`src/rtl/fp_operator_arbiter.sv`:
```
// fp_operator_arbiter
//
// Shares one opaque, in-order floating-point operator (add/sub/mul/div,
// IEEE-754 single) between NREQ requesters. A round-robin arbiter picks one
// requester per cycle and loads a registered issue stage. The requester index
// of every accepted operation is pushed into a tag FIFO. Results come back
// in order, so each result pops the head tag and is routed to that requester.
//
// Ports:
//   clock            system clock, rising edge
//   reset            asynchronous, active-low reset
//   req_valid        per-requester operand valid
//   req_ready        per-requester accept (combinational, at most one bit high)
//   req_dataa/datab  packed operands, requester i at [32i+31:32i]
//   op_valid         issue valid toward the operator
//   op_ready         operator accepts the issue
//   op_dataa/datab   issued operands
//   op_result_valid  operator result strobe
//   op_result        operator result
//   rsp_valid        one-hot, one-cycle result strobe back to the requester
//   rsp_result       result, valid while any rsp_valid bit is high
//   outstanding      tag FIFO occupancy
//   err_orphan       sticky: a result arrived while no operation was pending
module fp_operator_arbiter #(
   parameter int NREQ  = 4,
   parameter int DEPTH = 8,
   parameter int TAGW  = 2
) (
   input  logic                    clock,
   input  logic                    reset,
   input  logic [NREQ-1:0]         req_valid,
   output logic [NREQ-1:0]         req_ready,
   input  logic [NREQ*32-1:0]      req_dataa,
   input  logic [NREQ*32-1:0]      req_datab,
   output logic                    op_valid,
   input  logic                    op_ready,
   output logic [31:0]             op_dataa,
   output logic [31:0]             op_datab,
   input  logic                    op_result_valid,
   input  logic [31:0]             op_result,
   output logic [NREQ-1:0]         rsp_valid,
   output logic [31:0]             rsp_result,
   output logic [$clog2(DEPTH):0]  outstanding,
   output logic                    err_orphan
);

   localparam int AW = $clog2(DEPTH);

   // ------------------------------------------------------------------
   // State
   // ------------------------------------------------------------------
   logic [TAGW-1:0]  rr_ptr_reg;
   logic [AW:0]      wr_ptr_reg;
   logic [AW:0]      rd_ptr_reg;
   logic [TAGW-1:0]  tag_mem [DEPTH];
   logic             op_valid_reg;
   logic [31:0]      op_dataa_reg;
   logic [31:0]      op_datab_reg;
   logic [NREQ-1:0]  rsp_valid_reg;
   logic [31:0]      rsp_result_reg;
   logic             err_orphan_reg;

   // ------------------------------------------------------------------
   // Operand unpacking and head-tag decode
   // ------------------------------------------------------------------
   logic [31:0]      dataa_arr [NREQ];
   logic [31:0]      datab_arr [NREQ];
   logic [TAGW-1:0]  head_tag;
   logic [NREQ-1:0]  head_onehot;

   assign head_tag = tag_mem[rd_ptr_reg[AW-1:0]];

   for (genvar gi = 0; gi < NREQ; gi++) begin : g_req
      assign dataa_arr[gi]   = req_dataa[32*gi +: 32];
      assign datab_arr[gi]   = req_datab[32*gi +: 32];
      assign head_onehot[gi] = (head_tag == TAGW'(gi));
   end

   // ------------------------------------------------------------------
   // FIFO status. Pointers carry one extra wrap bit: equal pointers mean
   // empty, equal index with differing wrap bits means full.
   // ------------------------------------------------------------------
   logic fifo_empty;
   logic fifo_full;
   logic pop;
   logic slot_ok;

   assign fifo_empty  = (wr_ptr_reg == rd_ptr_reg);
   assign fifo_full   = (wr_ptr_reg[AW] != rd_ptr_reg[AW]) &&
                        (wr_ptr_reg[AW-1:0] == rd_ptr_reg[AW-1:0]);
   assign outstanding = wr_ptr_reg - rd_ptr_reg;

   // The only path from op_result_valid to req_ready is this pop term,
   // which lets a full FIFO accept a new operation in the cycle it drains one.
   assign pop     = op_result_valid & ~fifo_empty;
   assign slot_ok = (~op_valid_reg | op_ready) & (~fifo_full | pop);

   // ------------------------------------------------------------------
   // Round-robin arbitration: scan from rr_ptr upward with wrap. The scan
   // runs from the farthest offset down so the nearest valid requester is
   // the last one written and therefore wins.
   // ------------------------------------------------------------------
   logic             any_valid;
   logic [TAGW-1:0]  winner;
   logic             accept;

   always_comb begin
      int              idx;
      logic [TAGW-1:0] idx_t;
      any_valid = 1'b0;
      winner    = '0;
      idx       = 0;
      idx_t     = '0;
      for (int k = NREQ - 1; k >= 0; k--) begin
         idx = int'(rr_ptr_reg) + k;
         if (idx >= NREQ) begin
            idx = idx - NREQ;
         end
         idx_t = TAGW'(idx);
         if (req_valid[idx_t]) begin
            any_valid = 1'b1;
            winner    = idx_t;
         end
      end
   end

   assign accept = any_valid & slot_ok;

   for (genvar gi = 0; gi < NREQ; gi++) begin : g_ready
      assign req_ready[gi] = accept & (winner == TAGW'(gi));
   end

   // ------------------------------------------------------------------
   // Issue stage, round-robin pointer and FIFO pointers
   // ------------------------------------------------------------------
   always_ff @(posedge clock or negedge reset) begin
      if (!reset) begin
         op_valid_reg <= 1'b0;
         op_dataa_reg <= '0;
         op_datab_reg <= '0;
         rr_ptr_reg   <= '0;
         wr_ptr_reg   <= '0;
         rd_ptr_reg   <= '0;
      end else begin
         if (accept) begin
            op_valid_reg <= 1'b1;
            op_dataa_reg <= dataa_arr[winner];
            op_datab_reg <= datab_arr[winner];
            rr_ptr_reg   <= (winner == TAGW'(NREQ - 1)) ? '0 : winner + 1'b1;
            wr_ptr_reg   <= wr_ptr_reg + 1'b1;
         end else if (op_ready) begin
            // Issue handed over and nothing new to send: drop valid but keep
            // the operands, they are don't-care while op_valid is low.
            op_valid_reg <= 1'b0;
         end
         if (pop) begin
            rd_ptr_reg <= rd_ptr_reg + 1'b1;
         end
      end
   end

   // Tag storage has no reset: entries are only read between push and pop.
   // On a full-FIFO push+pop the write hits the head slot, whose old value
   // is read combinationally in the same cycle, so no bypass is needed.
   always_ff @(posedge clock) begin
      if (accept) begin
         tag_mem[wr_ptr_reg[AW-1:0]] <= winner;
      end
   end

   // ------------------------------------------------------------------
   // Response routing and orphan detection
   // ------------------------------------------------------------------
   always_ff @(posedge clock or negedge reset) begin
      if (!reset) begin
         rsp_valid_reg  <= '0;
         rsp_result_reg <= '0;
         err_orphan_reg <= 1'b0;
      end else begin
         if (pop) begin
            rsp_valid_reg  <= head_onehot;
            rsp_result_reg <= op_result;
         end else begin
            rsp_valid_reg  <= '0;
         end
         if (op_result_valid & fifo_empty) begin
            err_orphan_reg <= 1'b1;
         end
      end
   end

   assign op_valid   = op_valid_reg;
   assign op_dataa   = op_dataa_reg;
   assign op_datab   = op_datab_reg;
   assign rsp_valid  = rsp_valid_reg;
   assign rsp_result = rsp_result_reg;
   assign err_orphan = err_orphan_reg;

endmodule

```
`config.mk`:
```
export PLATFORM = ihp-sg13g2
export DESIGN_NAME = fp_operator_arbiter
export DESIGN_NICKNAME = d
export VERILOG_FILES = /design/src/rtl/fp_operator_arbiter.sv
export SDC_FILE = /design/constraint.sdc
export NUM_CORES = 1
export LEC_CHECK = 0
export BUFFER_PORTS_ARGS = -buffer_cell sg13g2_buf_2
export CAP_MARGIN = 15
export CORE_MARGIN = 25
export CORE_UTILIZATION = 47
export DETAILED_ROUTE_END_ITERATION = 7
export PLACE_DENSITY = 0.82
export SYNTH_ARGS = -nofsm -noshare
export SYNTH_HDL_FRONTEND = slang
export SYNTH_SLANG_ARGS = --single-unit
```
`constraint.sdc`:
```
create_clock -name clock -period 1.6 [get_ports clock]
set_input_delay 0 -clock clock [delete_from_list [all_inputs] [get_ports clock]]
set_output_delay 0 -clock clock [all_outputs]
set_load 0.1 [all_outputs]
```
`ihp-sg13g2_excerpts/config.mk`:
```
# From ihp-sg13g2/config.mk (excerpt)
# The design's config.mk overrides what is set with ?=.
export DONT_USE_CELLS += \
sg13g2_lgcp_1 \
sg13g2_sighold \
sg13g2_slgcp_1 \
sg13g2_dfrbp_2
export MIN_ROUTING_LAYER    ?= Metal2
export MAX_ROUTING_LAYER    ?= Metal5
```
`ihp-sg13g2_excerpts/tech.lef`:
```
# From ihp-sg13g2/lef/sg13g2_tech.lef (excerpt)
LAYER Metal2
  TYPE ROUTING ;
  DIRECTION VERTICAL ;
  PITCH 0.48 ;
  WIDTH 0.20 ;
END Metal2
LAYER Metal3
  TYPE ROUTING ;
  DIRECTION HORIZONTAL ;
  PITCH 0.42 ;
  WIDTH 0.20 ;
END Metal3
LAYER Metal4
  TYPE ROUTING ;
  DIRECTION VERTICAL ;
  PITCH 0.48 ;
  WIDTH 0.20 ;
END Metal4
LAYER Metal5
  TYPE ROUTING ;
  DIRECTION HORIZONTAL ;
  PITCH 0.42 ;
  WIDTH 0.20 ;
END Metal5
# From ihp-sg13g2/lef/sg13g2_stdcell.lef (excerpt)
SITE CoreSite
  CLASS CORE ;
  SIZE 0.48 BY 3.78 ;
END CoreSite
```
`ihp-sg13g2_excerpts/setRC.tcl`:
```
# From ihp-sg13g2/setRC.tcl (excerpt)
# kohm/um and pF/um, for estimates until the routed wires are extracted.
set_layer_rc -layer Metal2 -resistance 2.53519E-03 -capacitance 1.69121E-04
set_layer_rc -layer Metal3 -resistance 1.54329E-03 -capacitance 1.82832E-04
set_layer_rc -layer Metal4 -resistance 6.31424E-04 -capacitance 1.66454E-04
set_layer_rc -layer Metal5 -resistance 6.84051E-04 -capacitance 8.57431E-05
set_wire_rc -signal -resistance 2.07259E-03 -capacitance 1.73072E-04
set_wire_rc -clock -resistance 2.48603E-03 -capacitance 1.44812E-04
```
`ihp-sg13g2_excerpts/cells.lib`:
```
/* Excerpt of the cell library that the flow read, with its values unchanged. It holds, for a
   selection of cell families, the type with the most instances after synthesis of the first run. It
   also covers part of the worst setup path after synthesis of the first run. Delay tables are given
   for some arcs of that path. Further tables are examples, with their first few index points only.
   Other cells, attributes and tables are omitted. */
/* ihp-sg13g2/lib/sg13g2_stdcell_typ_1p20V_25C.lib */
library (sg13g2_stdcell_typ_1p20V_25C) {
  delay_model : table_lookup;
  capacitive_load_unit (1,pf);
  leakage_power_unit : "1pW";
  time_unit : "1ns";
  voltage_unit : "1V";
  nom_temperature : 25;
  nom_voltage : 1.2;
  operating_conditions (sg13g2_stdcell_typ_1p20V_25C) {
    process : 1;
    temperature : 25;
    voltage : 1.2;
  }
  power_lut_template (POWER_7x7ds1) {
    variable_1 : input_transition_time;
    variable_2 : total_output_net_capacitance;
  }
  lu_table_template (TIMING_DELAY_7x7ds1) {
    variable_1 : input_net_transition;
    variable_2 : total_output_net_capacitance;
  }
  power_lut_template (passive_POWER_7x1ds1) {
    variable_1 : input_transition_time;
  }
  cell (sg13g2_buf_4) {
    area : 14.5152;
    cell_leakage_power : 337.354;
    pin (X) {
      direction : "output";
      function : "A";
    }
    pin (A) {
      direction : "input";
      capacitance : 0.00370215;
    }
  }
  cell (sg13g2_dfrbpq_1) {
    area : 48.9888;
    cell_leakage_power : 510.516;
    pin (Q) {
      direction : "output";
      function : "IQ";
      timing () {
        related_pin : "CLK";
        timing_sense : non_unate;
        timing_type : rising_edge;
        cell_fall (TIMING_DELAY_7x7ds1) {
          index_1 ("0.0186, 0.0966, 0.174, 0.3294, 0.6408, 1.263, 2.5074");
          index_2 ("0.001, 0.0234, 0.039, 0.0648, 0.108, 0.18, 0.3");
          values ( \
            "0.154285, 0.209118, 0.243731, 0.300859, 0.396453, 0.555453, 0.820278", \
            "0.191894, 0.246853, 0.281603, 0.338701, 0.434144, 0.593605, 0.857955", \
            "0.217177, 0.272107, 0.306819, 0.363899, 0.459339, 0.618299, 0.883161", \
            "0.253708, 0.308658, 0.343414, 0.400468, 0.495945, 0.654813, 0.919667", \
            "0.304544, 0.359502, 0.394272, 0.451322, 0.546755, 0.705678, 0.97054", \
            "0.373717, 0.428682, 0.463415, 0.520528, 0.615938, 0.774976, 1.03977", \
            "0.460282, 0.51517, 0.549932, 0.607023, 0.702482, 0.861511, 1.12629" \
          );
        }
      }
    }
    pin (CLK) {
      direction : "input";
      capacitance : 0.00276968;
      internal_power () {
        rise_power (passive_POWER_7x1ds1) {
          index_1 ("0.0186, 0.0966");
          values ( \
            "0.0110468, 0.0106605" \
          );
        }
      }
    }
    pin (D) {
      direction : "input";
      capacitance : 0.00141962;
    }
    pin (RESET_B) {
      direction : "input";
      capacitance : 0.00508666;
    }
    ff (IQ,IQN) {
      clear : "RESET_B'";
      clocked_on : "CLK";
      next_state : "D";
    }
  }
  cell (sg13g2_mux2_1) {
    area : 18.144;
    cell_leakage_power : 246.339;
    pin (X) {
      direction : "output";
      function : "(!S*A0)+(S*A1)";
      internal_power () {
        related_pin : "S";
        rise_power (POWER_7x7ds1) {
          index_1 ("0.0186, 0.0966, 0.174");
          index_2 ("0.001, 0.0234");
          values ( \
            "0.00907677, 0.00945737", \
            "0.00898543, 0.00934673", \
            "0.00895423, 0.00924473" \
          );
        }
      }
    }
    pin (A0) {
      direction : "input";
      capacitance : 0.00278055;
    }
    pin (A1) {
      direction : "input";
      capacitance : 0.00288461;
    }
    pin (S) {
      direction : "input";
      capacitance : 0.00505031;
    }
  }
  cell (sg13g2_nor2_1) {
    area : 7.2576;
    cell_leakage_power : 82.9235;
    pin (Y) {
      direction : "output";
      function : "!(A+B)";
      timing () {
        related_pin : "B";
        timing_sense : negative_unate;
        timing_type : combinational;
        cell_rise (TIMING_DELAY_7x7ds1) {
          index_1 ("0.0186, 0.0966, 0.174, 0.3294, 0.6408, 1.263, 2.5074");
          index_2 ("0.001, 0.0234, 0.039, 0.0648, 0.108, 0.18, 0.3");
          values ( \
            "0.0354437, 0.167884, 0.257977, 0.406183, 0.654438, 1.06774, 1.75696", \
            "0.0583183, 0.203188, 0.293381, 0.442158, 0.690831, 1.10461, 1.79402", \
            "0.0706742, 0.236449, 0.327929, 0.476635, 0.725244, 1.14, 1.82824", \
            "0.0875366, 0.294866, 0.395804, 0.54924, 0.798443, 1.21217, 1.90141", \
            "0.110238, 0.382659, 0.507416, 0.682432, 0.944948, 1.36212, 2.05097", \
            "0.139966, 0.503209, 0.664244, 0.885028, 1.19355, 1.64636, 2.34522", \
            "0.178398, 0.659607, 0.878351, 1.16965, 1.5666, 2.11326, 2.89652" \
          );
        }
      }
    }
    pin (A) {
      direction : "input";
      capacitance : 0.00304068;
    }
    pin (B) {
      direction : "input";
      capacitance : 0.00291906;
    }
  }
}
```
# The excerpt's cells in the synthesized netlist of the first run
# synth_cell_usage
cell_type	n	total_area_um2
dfrbpq_1	128	6270.6
mux2_1	114	2068.4
buf_4	13	188.7
nor2_1	13	94.3
other types (22)	164	3637.9
all cells	432	12259.9

# Slew, load and delay along the worst setup path after synthesis of the first run
# No wires, ideal clock.
# synth_path_start
kind	register to output
launch_clk_at_ns	0.0000
# synth_arcs
cell_type	arc	edges	input_slew_ns	fanout	load_cap_pF	arc_delay_ns	out_arrival_ns
dfrbpq_1	CLK->Q	rise->fall	0.0000	3	0.1050	0.3808	0.3808
nor2b_1	B_N->Y	fall->fall	0.3223	1	0.0028	0.1451	0.5260
a221oi_1	C1->Y	fall->rise	0.0323	1	0.0027	0.0783	0.6042
buf_2	A->X	rise->rise	0.1037	2	0.0126	0.1138	0.7180
buf_4	A->X	rise->rise	0.0406	10	0.0352	0.1107	0.8287
buf_2	A->X	rise->rise	0.0522	10	0.0358	0.1258	0.9545
nand2_1	B->Y	rise->fall	0.0831	1	0.0028	0.0639	1.0184
nor2_1	B->Y	fall->rise	0.0481	1	0.1000	0.6222	1.6406
# synth_capture
arrival_time_ns	1.6406
required_ns	1.6000
path_slack_ns	-0.0406

==> impl_metrics.yaml, run 1 <==
synth:
  yosysSeqAreaShare_pct: 51.1
  ys.warnings.count: 1
  syn_area_per_cell_um2: 28.4
  netlist_instances: 432
  ys_types: 26
  synth_ff_type: "dfrbpq_1"
  ys_ff_latch: 128
  netlist_area_um2: 12300
worst_setup_path:
  path_max_fanout: 8
  cp_top_family: "multiplexers"
  slowest_delay_ns: 0.30
  crit_slowest_cell: "mux4_1"
  r2r-end: "op_dataa[0]"
  worstPathArrival_ns: 1.82
  ff2ff_setup_slack_ns: 0.006
  worst-path-stages: 8
  crit_buf_inv: 3
  r2r_cells: 8
  reg2reg_from: "rr_ptr_reg[0]"
  crit_type: "flip-flop to flip-flop"
  required_ns: 1.83
  cp-end-kind: "flip-flop"
  crit_chain: "nor2b_1 > or3_1 > a21o_2 > buf_1 > buf_8 > buf_2 > mux4_1 > mux2_1"
  crit_path_start_kind: "flip-flop"
placement:
  portBuffers: 405
  dpl.cell_count: 893
  place.gp.congestion: 0.665
  pre_cts_slack_ns: 0.116
  dp_hpwl_um: 31200
floorplanning:
  core_um2: 25500
  die_x_um: 212
  io_pins: 406
  initial_utilization_pct: 48.0
  die_h_um: 212
  rows: 42
  n_tap_cell: 0
  die-area_um2: 44700
sta:
  maxSlewViolCount: 0
  min_period_ns: 1.59
  whs_ns: 0.00995
  fin_skew_ns: 0.00773
  rsz0062_at_grt: "true"
  fin_crit_sh_pct: 99.6
  fin_tns_setup_ns: 0
  max_slew_margin_pct: 88.4
  hold_viol: 0
  fmax_mhz: 627
  worst_pin_slew_ns: 0.290
  drv_fanout: 1
  postLayoutSetupSlackWorst_ns: 0.00569
  finalSetupViolations: 0
worst_hold_path:
  holdPathStages: 3
  min-delay-start: "req_datab[82]"
  min_to: "op_datab[18]"
  min_path_type: "input pin to flip-flop"
route:
  wl_metal4_um: 5210
  drt_iter0_drc: 863
  totalWireLength_um: 55900
  vias_per_cell: 6.57
  drc: 0
  vias: 7606
  final_antenna_net_count: 0
  first_pass_iters: 4
  wirelength_metal2_um: 26200
  wl_per_cell_um: 48.4
  metal3WireLength_um: 24400
global_routing:
  busiest_layer: "Metal2"
  grt_pass1_vias: 7665
  grt_overflow: 0
  grt_max_degree: 17
  antenna_found_initial: 0
  use_metal4_pct: 1.17
  grtUsagemetal3_pct: 23.4
  grt_pass1_wl_um: 69900
  grt_use_total_pct: 14.6
  grt_use_metal2_pct: 34.8
cells_and_area:
  ff_latch_area_um2: 6270
  drive_above_1_share_pct: 43.4
  diodes: 0
  fill_cells: 674
  final_cells: 1157
  utilization_pct: 84.0
  multi_input_area_um2: 5480
  final_nets: 1455
  synthToLayoutAreaGrowth_pct: 74.9
pwr:
  ir_drop_mv: 10.5
  power_density_nw_per_um2: 1080
  leakagePower_nw: 544
status:
  status: "complete, but fails checks"
  violations: "fanout limit"
clocking:
  clkLatencyLatePin_ns: 0.36
  cts_max_level: 5
  path_clk_slew_ns: 0.02
  root_buffer: "buf_8"
  cts_tree: "built"
  clkSinkCount: 128
  cts_buffers: 49
  cts_max_path_buffers: 3
flow_run:
  maxCapViolations: 0
[stage by stage]
step / power, mW / cell area [um^2]
2_1_floorplan: 15.3 / 12400
3_5_place_dp: 17.7 / 16400
6_report: 23.2 / 21400
5_1_grt: 23.7 / 21400
3_3_place_gp: 17.6 / 16400
4_1_cts: 22.2 / 21100
[cell usage in the layout (no fill, tap or decap), types with 3 or more instances in the layout]
cell type / Yosys / final
nand2b_1: 3 / 3
tiehi: 1 / 16
nand2_1: 6 / 3
xnor2_1: 12 / 12
nand2_2: 0 / 3
nor2b_1: 5 / 4
buf_2: 13 / 421
buf_4: 13 / 9
nor2_1: 13 / 11
dfrbpq_1: 128 / 126
nand3_1: 7 / 7
mux4_1: 68 / 68
nor3_1: 3 / 3
buf_1: 5 / 54
inv_1: 9 / 9
buf_8: 6 / 39
mux2_1: 114 / 114
buf_16: 0 / 21
a21oi_1: 5 / 4
nand4_1: 3 / 3
dlygate4sd3_1: 0 / 203
xor2_1: 4 / 4
[routing by layer]
layer	vias to the layer above	part of all wire (%)
Metal2	3803	47
Metal1	3268	-
Metal5	-	0.32
Metal3	519	44
Metal4	16	9.3
[Yosys cell counts, types with 2 or more instances]
master    count  area (um^2)
and3_1        4         50.8
a221oi_1      2         29.0
xnor2_1      12          174
nand2_1       6         43.5
nor3_1        3         27.2
buf_1         5         36.3
buf_8         6          142
nor2b_1       5         45.4
nand3_1       7         63.5
buf_4        13          189
nand2b_1      3         27.2
inv_1         9         49.0
buf_2        13          118
mux2_1      114         2070
nor2_1       13         94.3
xor2_1        4         58.1
dfrbpq_1    128         6270
a21o_1        3         38.1
a21oi_1       5         45.4
and4_1        2         29.0
mux4_1       68         2590
nand4_1       3         32.7
[worst reg2reg max path, stage by stage, from the launching register on]
cell      delay, ns
dfrbpq_1       0.18
nor2b_1        0.11
or3_1          0.13
a21o_2         0.17
buf_1          0.11
buf_8          0.10
buf_2          0.21
mux4_1         0.30
mux2_1         0.16
[what timing repair did]
| item | in CTS | in global routing |
|---|---|---|
| resized for setup | 13 | 28 |
| hold buffers | 190 | 13 |
| setup buffers | 3 | 9 |
| endpoints found under the hold margin | 93 | 13 |
| pin swaps | 3 | 10 |
| endpoints found under the setup margin | 5 | 50 |
[where the power goes]
part	switching (mW)	internal, mW
Sequential	0.670	6.38
Clock	1.27	2.96
Combinational	7.54	4.34
[worst max path at each step]
| stage | from | to |
|---|---|---|
| after floorplan | op_valid | req_ready[0] |
| after global placement | rr_ptr_reg[0] | op_dataa[14] |
| after detailed placement | wr_ptr_reg[2] | op_dataa[19] |
| after CTS | rd_ptr_reg[1] | req_ready[1] |
| after global routing | rr_ptr_reg[1] | req_ready[0] |
| final | rr_ptr_reg[0] | op_dataa[0] |
[area by class of cell]
| cell class | instances | share of cell area (%) |
|---|---|---|
| multi-input cells | 257 | 25.5 |
| tie cells | 16 | 0.541 |
| repair buffers | 698 | 37.4 |
| flip-flops and latches | 128 | 29.3 |
| clock buffers | 49 | 7.01 |
| inverters | 9 | 0.228 |
[kinds of logic after synthesis]
group / count (synthesis) / synth area share (%)
AND/OR/NAND/NOR: 48 / 3.55
multiplexers: 182 / 38.0
other: 1 / 0.0592
buffers and inverters: 46 / 4.35
flip-flops: 128 / 51.1
AO/OA/AOI/OAI: 11 / 0.992
XOR/XNOR: 16 / 1.89
No activity file was read; power rests on OpenSTA's default activity.
==> run 2, diff against run 1 <==
--- a/config.mk
+++ b/config.mk
@@ -8,9 +8,8 @@
 export BUFFER_PORTS_ARGS = -buffer_cell sg13g2_buf_2
 export CAP_MARGIN = 15
 export CORE_MARGIN = 25
-export CORE_UTILIZATION = 47
+export CORE_UTILIZATION = 30
 export DETAILED_ROUTE_END_ITERATION = 7
-export PLACE_DENSITY = 0.82
 export SYNTH_ARGS = -nofsm -noshare
 export SYNTH_HDL_FRONTEND = slang
 export SYNTH_SLANG_ARGS = --single-unit
==> run 2 against run 1 <==
Net effect: the run still ends with fanout limit unresolved; clock skew about the same; utilization shrank 28 points; sequential share of layout area decreased by 1.3 points; combinational power about the same; worst hold slack gained 0.0046 ns; die area grew 42%; clock power fell by 3%; critical endpoint is now op_datab[7]; highest routed layer unchanged.
==> impl_metrics.yaml, run 2 (synthesis gave the netlist of run 1 again) <==
status:
  status: "complete, but fails checks"
  violations: "fanout limit"
floorplanning:
  die-area_um2: 63600
  die_h_um: 252
  initial_utilization_pct: 30.4
  core_um2: 40400
  die_x_um: 252
  rows: 53
  n_tap_cell: 0
  io_pins: 406
global_routing:
  grt_use_total_pct: 8.92
  grt_overflow: 0
  antenna_found_initial: 0
  grt_pass1_wl_um: 62200
  grt_max_degree: 17
  grt_pass1_vias: 7302
worst_hold_path:
  min_path_type: "input pin to flip-flop"
sta:
  drv_fanout: 1
  min_period_ns: 1.53
  postLayoutSetupSlackWorst_ns: 0.0671
  fin_crit_sh_pct: 95.8
  finalSetupViolations: 0
  rsz0062_at_grt: "true"
  max_slew_margin_pct: 85.8
  hold_viol: 0
  worst_pin_slew_ns: 0.355
  maxSlewViolCount: 0
  fmax_mhz: 652
  fin_skew_ns: 0.00787
clocking:
  root_buffer: "buf_8"
  cts_max_level: 5
  cts_max_path_buffers: 3
  clkSinkCount: 128
  path_clk_slew_ns: 0.02
  clkLatencyLatePin_ns: 0.37
  cts_tree: "built"
  cts_buffers: 49
placement:
  pre_cts_slack_ns: 0.185
  portBuffers: 405
  dp_hpwl_um: 31800
  place.gp.congestion: 0.647
route:
  first_pass_iters: 4
  drt_iter0_drc: 496
  vias: 7300
  totalWireLength_um: 49700
  final_antenna_net_count: 0
  drc: 0
  vias_per_cell: 5.96
  wl_per_cell_um: 40.6
pwr:
  design_power_total_mw: 22.8
  power_density_nw_per_um2: 1010
  leakagePower_nw: 1400
  ir_drop_mv: 14.2
cells_and_area:
  synthToLayoutAreaGrowth_pct: 83.4
  diodes: 0
  final_nets: 1522
  final_cell_mix: "buf_2, dlygate4sd3_1, dfrbpq_1"
  layout_commonest_cell: "buf_2"
  drive_above_1_share_pct: 40.7
  fill_cells: 1895
worst_setup_path:
  cp-end-kind: "flip-flop"
  crit_path_start_kind: "flip-flop"
  crit_type: "flip-flop to flip-flop"
  path_max_fanout: 8
  required_ns: 1.84
  worstPathArrival_ns: 1.77
flow_run:
  maxCapViolations: 0
## run 2: layout make-up
cell class,count,area (um^2),area share (%)
tie cells,16,116,0.517
multi-input cells,257,5470,24.3
clock buffers,49,1500,6.69
repair buffers,765,9070,40.3
flip-flops and latches,128,6270,27.9
inverters,9,49.0,0.218
## run 2: power by group
group          internal (mW)  total (mW)  switching [mW]
Combinational           4.50        11.7            7.24
Clock                   2.96        4.12            1.17
Sequential              6.38        6.90           0.522
Total                   13.8        22.8            8.93
## run 2: worst max-delay path, stage by stage (launching register included)
cell and delay [ns]:
dfrbpq_1 0.18, nor2b_2 0.06, or3_1 0.10, a21o_1 0.13
buf_8 0.09, buf_1 0.16, buf_2 0.26, mux4_1 0.30
mux2_1 0.12
## run 2: final timing paths
check	start	end	slack, ns	cells past startpoint
setup reg to reg	rr_ptr_reg[0]	op_datab[7]	0.07	8
hold reg to reg	err_orphan	err_orphan	0.29	1
min in group asynchronous	reset	op_dataa[5]	0.04	2
setup / recovery	rr_ptr_reg[0]	op_datab[7]	0.07	8
hold / removal	req_dataa[110]	op_dataa[14]	0.01	3
max in group asynchronous	reset	op_datab[6]	1.19	3
## run 2: per-layer routing
| metal | vias to the layer above | wire [um] | global-route usage, % |
|---|---|---|---|
| Metal5 | - | 54 | 0 |
| Metal4 | 6 | 3170 | 0.799 |
| Metal3 | 339 | 22000 | 15.0 |
| Metal2 | 3558 | 24500 | 20.4 |
| Metal1 | 3397 | - | - |
## run 2: per-stage QoR
stage | area, um^2 | util, % | hold WS (ns) | cells | setup TNS (ns)
final | 22500 | 55.7 | 0.0145 | 1224 | 0
after global routing | 22500 | 55.7 | -0.00514 | 1224 | -0.137
after global placement | 16400 | 40.7 | 0.194 | 891 | 0
after floorplan | 12400 | - | 0.0970 | 447 | 0
after detailed placement | 16400 | 40.7 | 0.193 | 891 | 0
after CTS | 21100 | 52.3 | -0.0399 | 1136 | -0.00564
## run 2: timing repair
| item | 4_1_cts | 5_1_grt |
|---|---|---|
| resized for setup | 9 | 17 |
| pin swaps | 4 | 7 |
| hold buffers | 190 | 70 |
| setup endpoints to repair | 5 | 8 |
| setup buffers | 6 | 19 |
| hold endpoints to repair | 100 | 52 |
==> run 3, diff against run 2 <==
==> constraint.sdc (replaced) <==
create_clock -name clock -period 1.79 [get_ports clock]
set_input_delay 0 -clock clock [delete_from_list [all_inputs] [get_ports clock]]
set_output_delay 0 -clock clock [all_outputs]
set_load 0.1 [all_outputs]
==> run 3 against run 2 <==
Net effect: the run still ends with fanout limit unresolved; setup slack better by 0.0092 ns; worst hold slack worse by 0.0057 ns; count of clock-buffer cells in the layout unchanged; critical path type unchanged; highest routed layer unchanged.
==> impl_metrics.yaml, run 3 (synthesis gave the netlist of run 1 again) <==
pwr:
  power_density_nw_per_um2: 941
  seqPwrFrac_pct: 30.4
  p_sw_mw: 7.90
  design_power_total_mw: 20.3
  pwr-share-comb_pct: 51.3
  p_clk_share_pct: 18.3
  sw_frac_of_total_pct: 38.9
  ir_drop_mv: 12.7
  leakagePower_nw: 1430
  intPower_mw: 12.4
placement:
  portBuffers: 405
  place.gp.congestion: 0.645
  dp_hpwl_um: 32500
  dpl.cell_count: 894
route:
  vias: 6858
  wl_metal4_um: 2090
  drt_iter0_drc: 514
  totalWireLength_um: 46700
  vias_per_cell: 5.86
  metal3WireLength_um: 21300
  wl_per_cell_um: 39.9
  first_pass_iters: 4
  drc: 0
  wirelength_metal2_um: 23300
  final_antenna_net_count: 0
clocking:
  clkSinkCount: 128
  clkLatencyLatePin_ns: 0.37
  cts_tree: "built"
  cts_buffers: 49
  root_buffer: "buf_8"
  cts_max_level: 5
  path_clk_slew_ns: 0.03
  cts_max_path_buffers: 3
cells_and_area:
  final_nets: 1468
  final_cells: 1170
  synthToLayoutAreaGrowth_pct: 75.9
  final_cell_mix: "buf_2, dlygate4sd3_1, dfrbpq_1"
  diodes: 0
  drive_above_1_share_pct: 41.5
  fill_cells: 2017
  layout_commonest_cell: "buf_2"
global_routing:
  grt_overflow: 0
  grt_use_total_pct: 8.88
  grt_pass1_wl_um: 61900
  grt_pass1_vias: 7260
  grt_max_degree: 17
  antenna_found_initial: 0
sta:
  finalSetupViolations: 0
  maxSlewViolCount: 0
  drv_fanout: 1
  whs_ns: 0.00889
  max_slew_margin_pct: 86.6
  hold_viol: 0
  fin_tns_setup_ns: 0
  min_period_ns: 1.71
  fin_crit_sh_pct: 95.7
  fmax_mhz: 584
  fin_skew_ns: 0.00642
  worst_pin_slew_ns: 0.336
  rsz0062_at_grt: "true"
status:
  violations: "fanout limit"
  status: "complete, but fails checks"
worst_setup_path:
  crit_chain: "nor2b_1 > or3_1 > a21o_2 > buf_8 > buf_2 > mux4_1 > dlygate4sd3_1 > mux2_1"
  slowest_delay_ns: 0.40
  required_ns: 2.04
  worstPathArrival_ns: 1.96
  crit_slowest_cell: "dlygate4sd3_1"
  cp-end-kind: "flip-flop"
  crit_type: "flip-flop to flip-flop"
  crit_path_start_kind: "flip-flop"
  path_max_fanout: 7
worst_hold_path:
  min_path_type: "input pin to flip-flop"
floorplanning:
  die_x_um: 252
  initial_utilization_pct: 30.4
  io_pins: 406
  rows: 53
  core_um2: 40400
  n_tap_cell: 0
  die_h_um: 252
  die-area_um2: 63600
flow_run:
  maxCapViolations: 0
run 3: critical path, delay by kind of cell (launching register included):
family	cells	cell delay (ns)
AND/OR/NAND/NOR	2	0.19
buffers and inverters	3	0.69
AO/OA/AOI/OAI	1	0.14
flip-flops	1	0.18
multiplexers	2	0.40
run 3: cell type report:
type	instances	area, um^2	area share [%]
Inverter	9	49.0	0.227
Timing Repair Buffer	711	8160	37.9
Tie cell	16	116	0.538
Sequential cell	128	6270	29.1
Clock buffer	49	1500	6.97
Multi-Input combinational cell	257	5460	25.3
run 3: repair_timing:
action                     CTS  global route
hold buffers               189            32
pin swaps                    0             3
gates resized for setup      3            14
setup endpoints to repair    2            26
setup buffers                0             6
hold endpoints to repair   105            29
run 3: power groups by stage:
stage	Clock (mW)	Sequential, mW	Combinational, mW
final	3.71	6.17	10.4
after global routing	3.92	6.28	10.8
after detailed placement	0	6.19	9.66
after floorplan	0	9.61	4.11
after CTS	3.76	6.17	10.2
after global placement	0	6.16	9.63
run 3: per-layer routing:
metal,up-vias,part of all wire [%],track usage [%]
Metal2,3323,50,20.5
Metal4,2,4.5,0.420
Metal3,244,46,15.1
Metal1,3289,-,-
Metal5,-,0.077,0
run 3: final timing paths:
kind                          startpoint        endpoint  slack, ns  cells after the start
max                        rr_ptr_reg[0]    op_dataa[16]       0.08                      8
min                        req_dataa[31]    op_dataa[31]      0.009                      3
max reg2reg                rr_ptr_reg[0]    op_dataa[16]       0.08                      8
min reg2reg                wr_ptr_reg[3]   wr_ptr_reg[3]       0.29                      1
max in group asynchronous          reset  rsp_result[13]       0.96                      4
min in group asynchronous          reset    op_dataa[25]       0.27                      2
run 3: per-stage QoR:
step / instance area, um^2 / utilization (%) / setup slack, ns
6_report: 21600 / 53.4 / 0.0762
5_1_grt: 21600 / 53.4 / -0.00610
4_1_cts: 20900 / 51.8 / 0.00666
3_5_place_dp: 16300 / 40.4 / 0.304
3_3_place_gp: 16300 / 40.4 / 0.326
2_1_floorplan: 12400 / - / 0.149
